### config.mk
export PLATFORM = asap7
export DESIGN_NAME = sseg_frame_ctrl
export DESIGN_NICKNAME = d
export VERILOG_FILES = /design/src/rtl/sseg_frame_ctrl.sv
export SDC_FILE = /design/constraint.sdc
export NUM_CORES = 1
export LEC_CHECK = 0
export BUFFER_PORTS_ARGS = -buffer_cell BUFx2_ASAP7_75t_R
export CAP_MARGIN = 20
export CORE_ASPECT_RATIO = 0.6
export CORE_MARGIN = 1.5
export CORE_UTILIZATION = 58
export CORNER = TC
export CTS_BUF_LIST = BUFx8_ASAP7_75t_R
export DETAILED_ROUTE_END_ITERATION = 10
export PLACE_DENSITY_LB_ADDON = 0.25
export SYNTH_ARGS = -nofsm -noshare
export SYNTH_HDL_FRONTEND = slang
export SYNTH_SLANG_ARGS = --single-unit
export TNS_END_PERCENT = 5
### constraint.sdc
# times in ps, capacitances in fF
create_clock -name clk -period 360 [get_ports clk]
set_clock_uncertainty 10 [all_clocks]
set_input_delay 72 -clock clk [delete_from_list [all_inputs] [get_ports clk]]
set_output_delay 72 -clock clk [all_outputs]
set_load 1 [all_outputs]
### src/rtl/sseg_frame_ctrl.sv
// Frame controller for the serial 7-seg path: shadow regs, periodic refresh, optional blink (SSEG_BLINK_EN).
// Write-to-start 2 cycles from IDLE; busy for SHIFT_CYCLES+2 cycles per frame, late writes/ticks coalesce into one follow-up frame.
module sseg_frame_ctrl #(
  parameter int REFRESH_DIV  = 500000,
  parameter int SHIFT_CYCLES = 160,
  parameter int BLINK_DIV    = 25
) (
  input  logic        clk,
  input  logic        rst,
  input  logic        wr_en,
  input  logic [31:0] wr_hexs,
  input  logic [7:0]  wr_points,
  input  logic [7:0]  wr_les,
  input  logic [7:0]  blink_mask,
  output logic [31:0] hexs,
  output logic [7:0]  points,
  output logic [7:0]  LEs,
  output logic        start,
  output logic        busy
);

  localparam int RW = $clog2(REFRESH_DIV);
  localparam int SW = (SHIFT_CYCLES > 1) ? $clog2(SHIFT_CYCLES) : 1;
  localparam logic [RW-1:0] RMAX  = RW'(REFRESH_DIV - 1);
  localparam logic [SW-1:0] SLOAD = SW'(SHIFT_CYCLES - 1);

  typedef enum logic [1:0] {IDLE, LOAD, START, SHIFT} state_t;

  state_t        state;
  logic [RW-1:0] rcnt;
  logic [SW-1:0] scnt;
  logic          tick;
  logic          dirty;
  logic          pend;
  logic [31:0]   sh_hexs;
  logic [7:0]    sh_points;
  logic [7:0]    sh_les;
  logic [7:0]    blink_les;

  assign tick = (rcnt == RMAX);

  always_ff @(posedge clk) begin
    if (rst) rcnt <= '0;
    else     rcnt <= tick ? '0 : rcnt + 1'b1;
  end

`ifdef SSEG_BLINK_EN
  localparam int BW = (BLINK_DIV > 1) ? $clog2(BLINK_DIV) : 1;
  localparam logic [BW-1:0] BMAX = BW'(BLINK_DIV - 1);

  logic [BW-1:0] bcnt;
  logic          blink_off;

  always_ff @(posedge clk) begin
    if (rst) begin
      bcnt      <= '0;
      blink_off <= 1'b0;
    end else if (tick) begin
      if (bcnt == BMAX) begin
        bcnt      <= '0;
        blink_off <= ~blink_off;
      end else begin
        bcnt <= bcnt + 1'b1;
      end
    end
  end

  assign blink_les = blink_mask & {8{blink_off}};
`else
  logic unused_blink;
  assign unused_blink = ^{blink_mask, BLINK_DIV[0]};
  assign blink_les    = 8'h00;
`endif

  always_ff @(posedge clk) begin
    if (rst) begin
      sh_hexs   <= '0;
      sh_points <= '0;
      sh_les    <= '0;
    end else if (wr_en) begin
      sh_hexs   <= wr_hexs;
      sh_points <= wr_points;
      sh_les    <= wr_les;
    end
  end

  always_ff @(posedge clk) begin
    if (rst) begin
      state  <= IDLE;
      scnt   <= '0;
      hexs   <= '0;
      points <= '0;
      LEs    <= 8'hFF;
      start  <= 1'b0;
      busy   <= 1'b0;
      dirty  <= 1'b1;
      pend   <= 1'b0;
    end else begin
      if (wr_en) dirty <= 1'b1;
      if (tick)  pend  <= 1'b1;
      case (state)
        IDLE: begin
          if (dirty | pend) begin
            state <= LOAD;
            busy  <= 1'b1;
          end
        end
        LOAD: begin
          // Shadow is sampled before this edge's write, so a same-cycle write keeps dirty for the next frame.
          hexs   <= sh_hexs;
          points <= sh_points;
          LEs    <= sh_les | blink_les;
          if (!wr_en) dirty <= 1'b0;
          if (!tick)  pend  <= 1'b0;
          start  <= 1'b1;
          state  <= START;
        end
        START: begin
          start <= 1'b0;
          scnt  <= SLOAD;
          state <= SHIFT;
        end
        SHIFT: begin
          if (scnt == '0) begin
            state <= IDLE;
            busy  <= 1'b0;
          end else begin
            scnt <= scnt - 1'b1;
          end
        end
        default: state <= IDLE;
      endcase
    end
  end

endmodule

Yosys cells after proc, flatten, opt, wreduce, memory -nomap -nowiden --
Index checks and enable logic that the tools add are counted.
Storage, ports and cells: register bits after elaboration 129, bits in latches 0, memory bits (writable) 0, ROM bits 0, output and inout bits 50, word-level logic and storage cells 47, memories kept 0
Operators by class: $add $sub $neg 2, multiply operators 0, div/mod/pow operators 0, $lt $le $gt $ge 0, eq/ne operators 7, shift operators 0, muxes and demuxes 15, bitwise gates (word level) 1, reduce and logical (&&, ||, !) cells 9
Operators with widths (count):
- adder 19 x 1 -> 19 bit, second input constant | 1
- equality test 19 bit, second input constant | 1
- case mux 8 bit (2 select lines) | 1
- logical NOT 8 bit | 1
- two-way mux 1 bit | 8
- two-way mux 8 bit | 1
- case mux 2 bit (4 select lines) | 1
- subtractor 8 x 1 -> 8 bit, second input constant | 1
- != test 2 bit, second input constant | 3
- nonzero test 2 bit | 3
- equality test 2 bit, second input constant | 2
- two-way mux 2 bit | 2
- case mux 1 bit (2 select lines) | 2
- AND reduction 2 bit | 2
- AND reduction 3 bit | 1
- equality test 2 x 1 -> 1 bit, second input constant | 1
- logical NOT 2 bit | 1
- OR reduction 2 bit | 1
- OR 1 bit | 1

Depth between registers and ports, before layout --
Gate-level depths: netlist of the first run.
depth after elaboration 4, mapped depth 7, gate-level depth less buffers 4

Worst setup path before layout of the first run --
OpenSTA, ideal clock, no wires.
kind register to register, start point register rcnt[0], end point register rcnt[18], setup time 20.1 ps, arrival 244.5 ps, required time 329.9 ps, path slack 85.4 ps, stages on the path, launching flop included 8, path buffers 3, period minus slack after synthesis 274.6 ps, cells stage by stage DFFHQNx1 OR5x1 BUFx6f OR3x1 BUFx6f BUFx12f OAI21x1 AND3x2
Between the ends: longest elaborated chain between the ends 2
RTL lines:
- from (decl) | line 30 | logic [RW-1:0] rcnt;
- from (signal assigned) | line 44 | else rcnt <= tick ? '0 : rcnt + 1'b1;
- branches (longest 2 deep; another with adder 19 x 1 -> 19 bit)
Parallel ways; which one is timed is not known. A chain may end at the register's enable or synchronous reset.

Worst setup path in the final report of the first run --
start point register rcnt[0], end point register rcnt[17]
The elaborated chain is that of the path after synthesis.

==> results of run 1 <==
[layout by cell type (no fill, tap or decap), types with 8 or more instances in the layout]
cell and n:
DFFHQNx1 129, NAND2x1 109, BUFx2 100, OA211x2 95, INVx1 62, AO21x1 23
BUFx8 17, OR3x1 15, OAI21x1 12, AND3x1 9, AND2x2 8
[kinds of logic after synthesis]
kind of cell	after synthesis	share of synthesized area
simple gates	169	0.201
compound gates	142	0.214
flops	129	0.497
buf+inv	103	0.0801
xor+xnor	3	0.00635
fa+ha+maj	1	0.00173
[cell usage after synthesis]
cell      instances  share of area
AND4x1            6         0.0081
AO21x1           23          0.027
OA21x2            3         0.0040
XOR2x2            3         0.0064
OA31x2            1         0.0029
OA211x2          95           0.15
BUFx12f           1         0.0035
BUFx6f            2         0.0039
AND2x2            8         0.0092
OR4x2             1         0.0015
AOI211x1          2         0.0046
AND5x1            2         0.0031
BUFx2            36          0.035
INVx1            62          0.036
OA22x2            1         0.0019
OAI21x1          12          0.018
AOI21x1           4         0.0062
NOR2x1            4         0.0046
AND3x2            3         0.0040
AO31x2            1         0.0031
DFFHQNx1        129           0.50
NAND2x1         109           0.13
OR5x1             4         0.0062
BUFx3             2         0.0023
AND3x1            9          0.010
OR4x1             6         0.0081
OR3x1            15          0.017
MAJx2             1         0.0017
OR2x2             2         0.0023
[report_power, final]
group | switching (mW) | internal [mW]
Clock | 0.174 | 0.177
Combinational | 0.0870 | 0.0866
Sequential | 0.0204 | 0.475
[state kept, by name (all words and copies together), names as in the netlist]
signal	flops
sh_les	8
sh_points	8
busy	1
dirty	1
rcnt	19
start	1
hexs	32
state	2
LEs	8
points	8
scnt	8
sh_hexs	32
pend	1
[worst max path at each step]
stage | from | end | slack (ps) | cells after the start
after CTS | rcnt[3] | rcnt[11] | 81 | 5
after global placement | rst | hexs[18] | 79 | 4
after floorplan | rcnt[0] | rcnt[18] | 85 | 7
after detailed placement | rst | hexs[2] | 78 | 4
after global routing | rcnt[3] | rcnt[17] | 71 | 4
final | rcnt[0] | rcnt[17] | 78 | 4
[layer usage]
metal | vias to the layer above | track usage | part of all wire
M1 | 2043 | - | -
M2 | 2638 | 0.191 | 0.41
M4 | 65 | 0.0359 | 0.11
M5 | 0 | 0.0296 | 0.042
M7 | - | 0 | 0
M6 | 0 | 0 | 0
M3 | 328 | 0.143 | 0.43
[cell type report]
class,instances,area share
clock buffer,17,0.0341
clock inverter,15,0.0134
inverter,62,0.0316
multi-input combinational,315,0.368
sequential,129,0.432
tap,64,0.0214
timing repair buffer,112,0.100
[per-stage QoR]
step,power [mW],instance area [um2],hold slack [ps]
6_report,1.02,87.2,29.8
5_1_grt,1.05,87.2,27.7
4_1_cts,1.02,87.2,28.9
3_5_place_dp,0.684,83.0,54.6
3_3_place_gp,0.680,83.0,54.0
2_1_floorplan,0.638,75.7,51.3
[worst register-to-register path: stages (launching register included)]
cell and delay, ps:
DFFHQNx1 67, OR5x1 52, OR3x1 75, OAI21x1 32, OA211x2 31
==> metrics.yaml, run 1 <==
r2r_end: "rcnt[17]"
yosys_register_bits: 129
htreeDepth: 4
layout_setup_ws_ps: 78.3
power.leakage_nw: 75.3
maxSlewHeadroom: 0.590
finalCriticalPeriod_ps: 282
hpwl_um: 994
crit_required_ps: 398
cp_slowest_cell: "OR3x1"
dr_wl_m3_um: 594
max_freq_mhz: 3550
die_area_um2: 210
post-place-ws_ps: 77.5
wirelength_mm: 1.37
globalRoute.totalOverflow: 0
worstMarginPinSlew_ps: 131
final_max_slew_viol_count: 0
cts_max_path_buffers: 2
outcome: "finished, final reports clean"
drive_gt1_frac: 0.405
dr_wl_m4_um: 156
timing.rr.start: "rcnt[0]"
vias: 5074
grt_max_degree: 64
syn_area_um2: 75.7
clock_latency_ps: 63
rrSetupSlack_ps: 78
num_rows: 32
peakVddDrop_uv: 4110
track_usage: 0.0810
fin_util: 0.687
ios: 109
maxCapViolations: 0
grt_pass1_wl_mm: 2.24
cts_tree: "built"
hold_viol: 0
ys_types: 29
via_per_inst: 7.11
gp_congestion: 0.528
multi_input_area_um2: 32.0
ff2ff_path_depth: 4
syn_area_per_cell_um2: 0.138
finalSetupViolations: 0
drc_errors: 0
die_y_um: 11.9
crit_path_max_incr_delay_ps: 75
path_cells: "OR5x1 -> OR3x1 -> OAI21x1 -> OA211x2"
critPathTopFamily: "simple AND/OR/NAND/NOR gates"
stdcell_count: 714
cts_resized: 0
first_pass_iters: 4
die_w_um: 17.8
min_period_over_period: 0.782
hold_buffers: 0
regArea_um2: 37.6
grt_pass1_vias: 4728
synth_fp_nets: 606
worstHoldStart: "wr_en"
cts_setup_buffers: 0
drtIter0Drc: 120
cts_root_buffer: "BUFx8"
numCtsBuffers: 17
drt-wirelength-per-cell_um: 1.92
start_util: 0.597
arrival_ps: 319
port_buffers: 100
holdPathEnd: "dirty"
hp-class: "input pin to flop"
place_inst: 682
syn_to_final_growth_pct: 15.1
ys_seq_area_frac: 0.497
core_area_um2: 127
clkTransAtPathRegs_ps: 16
postSynthCellCount: 547
clock_sinks: 129
wl_m2_um: 561
worstSetupEndpointType: "flop"
hold_depth: 2
layout.nets: 696
powerDensity_nw_per_um2: 11700
grt_setup_unrepaired: "false"
tns_ps: 0
crit_type: "flop to flop"
cp-start-kind: "flop"
antenna_cells: 0
crit_fanout: 15
ys_warn_count: 1
cp_num_buf_inv: 0
fillers: 663
ant_nets: 0
Note: power is estimated with default switching activity, not from simulation.
==> inputs of run 2 (changes only) <==
--- a/config.mk
+++ b/config.mk
@@ -9,7 +9,7 @@
 export CAP_MARGIN = 20
 export CORE_ASPECT_RATIO = 0.6
 export CORE_MARGIN = 1.5
-export CORE_UTILIZATION = 58
+export CORE_UTILIZATION = 52
 export CORNER = TC
 export CTS_BUF_LIST = BUFx8_ASAP7_75t_R
 export DETAILED_ROUTE_END_ITERATION = 10
==> constraint.sdc (replaced) <==
# times in ps, capacitances in fF
create_clock -name clk -period 245 [get_ports clk]
set_clock_uncertainty 10 [all_clocks]
set_input_delay 49 -clock clk [delete_from_list [all_inputs] [get_ports clk]]
set_output_delay 49 -clock clk [all_outputs]
set_load 1 [all_outputs]
==> run 2 against run 1 <==
Effect of this change: the flow now finishes with violations (setup timing); sequential cell count did not move; sequential power rose by 46%; die area rose by 9.0%; setup slack got worse by 89 ps; fmax rose by 10%; core utilization fell by 5.4 points; register-to-register slack got worse by 89 ps; via count rose by 3.8%; critical path depth rose by 1.
==> metrics.yaml, run 2 (synthesis results as in run 1) <==
gp_congestion: 0.529  # +0.19%
final_common_cell: "DFFHQNx1"
power.leakage_nw: 81.2  # +8.0%
intPower_mw: 1.10  # +48%
die_w_um: 18.6  # +4.7%
drtIter0Drc: 129  # +7.5%
maxSlewHeadroom: 0.608  # +0.0187
clkPwrFrac: 0.341  # -0.003
place_inst: 714  # +4.7%
die_y_um: 12.3  # +4.2%
worstMarginPinSlew_ps: 125  # -5.98 ps
antenna_cells: 0  # unchanged
grtUsagem2: 0.185  # -0.00547
fin_util: 0.633  # -0.0543
top_usage_layer: "M2"
syn_to_final_growth_pct: 19.3
use_m4: 0.0346  # -0.00126
track_usage: 0.0774  # -0.00360
worstSetupEndpointType: "flop"
peakVddDrop_uv: 6460  # +57%
crit_type: "flop to flop"
port_buffers: 100  # unchanged
clkTransAtPathRegs_ps: 17  # +2 ps
crit_required_ps: 285  # -112 ps
hold_viol: 0  # unchanged
switching_share: 0.277  # +0.00134
wirelength_mm: 1.45  # +5.8%
arrival_ps: 295  # -24 ps
hp-class: "input pin to flop"
cts_tree: "built"
final_max_slew_viol_count: 0  # unchanged
cts_root_buffer: "BUFx8"
outcome: "complete, but fails checks"
grt_pass1_vias: 4756  # +0.59%
ios: 109  # unchanged
crit_path_max_incr_delay_ps: 66  # -9 ps
via_per_inst: 7.06  # -0.69%
power_switching_mw: 0.420  # +49%
drive_gt1_frac: 0.431  # +0.0261
grt_util_m3: 0.138  # -0.00456
grt_setup_unrepaired: "true"
stdcell_count: 746  # +4.5%
post-place-ws_ps: -13.7  # -91.2 ps
min_period_over_period: 1.04  # +0.260
vias: 5265  # +3.8%
first_pass_iters: 4  # unchanged
top_regs: "hexs (32), sh_hexs (32), rcnt (19)"
cp-start-kind: "flop"
layout.nets: 725  # +4.2%
start_util: 0.530  # -0.0663
hold_buffers: 0  # unchanged
maxCapViolations: 0  # unchanged
grt_pass1_wl_mm: 2.33  # +4.0%
drc_errors: 0  # unchanged
clock_sinks: 129  # unchanged
die_area_um2: 229  # +9.0%
drt-wirelength-per-cell_um: 1.94  # +1.3%
numCtsBuffers: 17  # unchanged
globalRoute.totalOverflow: 0  # unchanged
cp_slowest_cell: "OR5x1"
layout_setup_ws_ps: -10.4  # -88.7 ps
finalSetupViolations: 11  # +11
crit_fanout: 6  # -9
grt_max_degree: 99  # +55%
clock_latency_ps: 62  # about the same
cts_max_path_buffers: 2  # unchanged
violations: "setup timing"
cp_num_buf_inv: 1  # +1
powerDensity_nw_per_um2: 16800  # +44%
rrSetupSlack_ps: -10  # -89 ps
p_seq_frac: 0.478  # -0.008
ant_nets: 0  # unchanged
p_comb_frac: 0.180  # +0.010
final_cell_mix: "129 x DFFHQNx1, 109 x NAND2x1, 100 x BUFx2, 95 x OA211x2, 61 x INVx1"
num_rows: 34  # +6.3%
core_area_um2: 143  # +13%
finalCriticalPeriod_ps: 255  # -26.3 ps
htreeDepth: 4  # unchanged
path_cells: "OR5x1 -> BUFx3 -> OR4x2 -> NAND2x1 -> AND3x1"
max_freq_mhz: 3920  # +10%
hpwl_mm: 1.02  # +2.3%
critPathTopFamily: "simple AND/OR/NAND/NOR gates"
run 2: final cells by class:
| class | count | area, um2 |
|---|---|---|
| Clock buffer | 17 | 2.97 |
| Multi-Input combinational cell | 315 | 32.1 |
| Tap cell | 68 | 1.98 |
| Clock inverter | 14 | 1.14 |
| Inverter | 62 | 2.76 |
| Timing Repair Buffer | 141 | 11.8 |
| Fill cell | 746 | 52.5 |
| Sequential cell | 129 | 37.6 |
run 2: power by group through the flow:
stage | Clock, mW | Sequential, mW | Combinational [mW]
global route | 0.543 | 0.727 | 0.289
detailed placement | 0 | 0.745 | 0.273
global placement | 0 | 0.745 | 0.268
CTS | 0.522 | 0.726 | 0.274
floorplan | 0 | 0.745 | 0.192
finish | 0.518 | 0.725 | 0.273
run 2: final timing paths:
path / startpoint / to / cells after the start
worst min-delay path: wr_hexs[14] / sh_hexs[14] / 2
worst max-delay path: rcnt[4] / rcnt[8] / 5
worst max register to register: rcnt[4] / rcnt[8] / 5
worst min register to register: busy / busy / 2
run 2: routing by layer:
metal / wire (um) / vias up
M1: - / 2100
M2: 615 / 2824
M3: 639 / 283
M4: 149 / 58
M5: 46 / 0
M6: 0 / 0
M7: 0 / -
run 2: worst reg2reg max path: stages (launching register included):
cell and delay (ps):
DFFHQNx1 53, OR5x1 66, BUFx3 30, OR4x2 48, NAND2x1 13, AND3x1 26
run 2: through the flow:
step	power, mW	hold WS (ps)	area [um2]	setup TNS [ps]
4_1_cts	1.52	5.87	90.2	-36.6
6_report	1.52	7.57	90.3	-58.9
3_3_place_gp	1.01	54.0	86.1	-67.8
2_1_floorplan	0.937	51.3	75.7	-175
3_5_place_dp	1.02	53.8	86.1	-81.8
5_1_grt	1.56	4.34	90.3	-120
run 2: timing repair:
item / CTS / global route
setup endpoints to repair: 13 / 16
gates resized for setup: 0 / 1
setup buffers: 0 / 1
pin swaps: 13 / 4
==> inputs of run 3 (changes only) <==
--- a/config.mk
+++ b/config.mk
@@ -9,7 +9,7 @@
 export CAP_MARGIN = 20
 export CORE_ASPECT_RATIO = 0.6
 export CORE_MARGIN = 1.5
-export CORE_UTILIZATION = 52
+export CORE_UTILIZATION = 58
 export CORNER = TC
 export CTS_BUF_LIST = BUFx8_ASAP7_75t_R
 export DETAILED_ROUTE_END_ITERATION = 10
==> constraint.sdc (replaced) <==
# times in ps, capacitances in fF
create_clock -name clk -period 240 [get_ports clk]
set_clock_uncertainty 10 [all_clocks]
set_input_delay 48 -clock clk [delete_from_list [all_inputs] [get_ports clk]]
set_output_delay 48 -clock clk [all_outputs]
set_load 1 [all_outputs]
==> run 3 against run 2 <==
Effect of this change: hold slack worse by 1.1 ps; critical path type unchanged; count of clock-buffer cells in the layout up 1; final cell count down 0.27%; die area down 8.3%; setup slack worse by 10 ps; total power up 2.7%; the flow still finishes with violations (setup timing); clock power up 4.1%.
==> metrics.yaml, run 3 (synthesis results as in run 1) <==
die_w_um: 17.8  # -4.5%
layout.nets: 726  # +0.14%
start_util: 0.597  # +0.0663
powerDensity_nw_per_um2: 17200  # +2.7%
drt-wirelength-per-cell_um: 1.89  # -2.7%
dr_wl_m4_um: 157  # +5.4%
final_cell_mix: "129 x DFFHQNx1, 109 x NAND2x1, 100 x BUFx2, 95 x OA211x2, 62 x INVx1"
place_inst: 712  # -0.28%
power.leakage_nw: 81.5  # +0.35%
finalSetupViolations: 16  # +5
cts_tree: "built"
clkTransAtPathRegs_ps: 17  # about the same
crit_path_max_incr_delay_ps: 70  # +4 ps
vias: 5237  # -0.53%
grt_pass1_vias: 4800  # +0.93%
final_max_slew_viol_count: 0  # unchanged
layout_setup_ws_ps: -20.5  # -10.1 ps
drtIter0Drc: 151  # +17%
track_usage: 0.0826  # +0.00526
grt_pass1_wl_mm: 2.28  # -2.0%
whs_ps: 6.50  # -1.07 ps
finalCriticalPeriod_ps: 261  # +5.14 ps
clock_sinks: 129  # unchanged
rrSetupSlack_ps: -21  # -10 ps
drive_gt1_frac: 0.432  # +0.00167
min_period_over_period: 1.09  # +0.0431
outcome: "complete, but fails checks"
syn_to_final_growth_pct: 19.2  # about the same
final_common_cell: "DFFHQNx1"
wirelength_mm: 1.41  # -3.0%
maxCapViolations: 0  # unchanged
port_buffers: 100  # unchanged
drc_errors: 0  # unchanged
clock_latency_ps: 62  # about the same
gp_congestion: 0.535  # +1.3%
arrival_ps: 298  # +3 ps
htreeDepth: 4  # unchanged
ant_nets: 0  # unchanged
cp_num_buf_inv: 1  # unchanged
ios: 109  # unchanged
hp-class: "input pin to flop"
hpwl_mm: 1.00  # -1.3%
grt_max_degree: 99  # unchanged
cts_max_path_buffers: 2  # unchanged
maxSlewHeadroom: 0.701  # +0.0922
die_y_um: 11.9  # -4.0%
worstSetupEndpointType: "flop"
crit_fanout: 15  # +9
post-place-ws_ps: -21.3  # -7.56 ps
wl_m2_um: 575  # -6.5%
cp-start-kind: "flop"
num_rows: 32  # -5.9%
via_per_inst: 7.04  # -0.26%
first_pass_iters: 4  # unchanged
cp_slowest_cell: "OR5x1"
antenna_cells: 0  # unchanged
hold_viol: 0  # unchanged
max_freq_mhz: 3840  # -2.0%
peakVddDrop_uv: 7550  # +17%
violations: "setup timing"
die_area_um2: 210  # -8.3%
path_cells: "OR5x1 -> OR3x1 -> BUFx6f -> OAI21x1 -> OA211x2"
tns_ps: -229  # -170 ps
cts_setup_buffers: 0  # unchanged
stdcell_count: 744  # -0.27%
dr_wl_m3_um: 613  # -4.1%
critPathTopFamily: "simple AND/OR/NAND/NOR gates"
globalRoute.totalOverflow: 0  # unchanged
top_regs: "hexs (32), sh_hexs (32), rcnt (19)"
crit_type: "flop to flop"
cts_root_buffer: "BUFx8"
grt_setup_unrepaired: "true"
worstMarginPinSlew_ps: 95.8  # -29.5 ps
numCtsBuffers: 17  # unchanged
core_area_um2: 127  # -11%
crit_required_ps: 278  # -7 ps
==> run 3: cell types whose count changed in the layout (fill, tap and decap cells not counted), sizes merged <==
cell,change
BUF,+2
==> run 3: stage by stage <==
step | total power, mW | utilization | cell area, um2
4_1_cts | 1.56 | 0.711 | 90.2
2_1_floorplan | 0.957 | - | 75.7
5_1_grt | 1.60 | 0.711 | 90.3
6_report | 1.56 | 0.711 | 90.3
3_5_place_dp | 1.04 | 0.677 | 85.9
3_3_place_gp | 1.03 | 0.677 | 85.9
==> run 3: worst paths after layout <==
check        depth (start not counted)       start         end
max                                  5     rcnt[3]    rcnt[14]
min                                  2  wr_hexs[3]  sh_hexs[3]
max reg2reg                          5     rcnt[3]    rcnt[14]
min reg2reg                          2        busy        busy
==> run 3: per-layer routing <==
| layer | vias up | global-route usage | part of all wire |
|---|---|---|---|
| M4 | 73 | 0.0397 | 0.11 |
| M1 | 2103 | - | - |
| M5 | 0 | 0.0294 | 0.044 |
| M3 | 303 | 0.147 | 0.44 |
| M6 | 0 | 0 | 0 |
| M7 | - | 0 | 0 |
| M2 | 2758 | 0.191 | 0.41 |
==> run 3: area by class of cell <==
| cell class | count | area (um2) |
|---|---|---|
| clock buffers | 18 | 3.15 |
| inverters | 62 | 2.76 |
| clock inverters | 14 | 1.12 |
| multi-input cells | 315 | 32.1 |
| flip-flops and latches | 129 | 37.6 |
| fillers | 638 | 36.6 |
| well taps | 64 | 1.87 |
| repair buffers | 142 | 11.7 |
==> run 3: power breakdown <==
part | total (mW) | switching, mW | internal [mW]
sequential | 0.739 | 0.0266 | 0.713
clock | 0.539 | 0.261 | 0.278
combinational | 0.278 | 0.138 | 0.141
==> run 3: timing repair <==
action                     in CTS  in global routing
hold endpoints to repair        0                  0
pin swaps                      12                  2
gates resized for setup         0                  2
hold buffers                    0                  0
setup endpoints to repair      16                 17
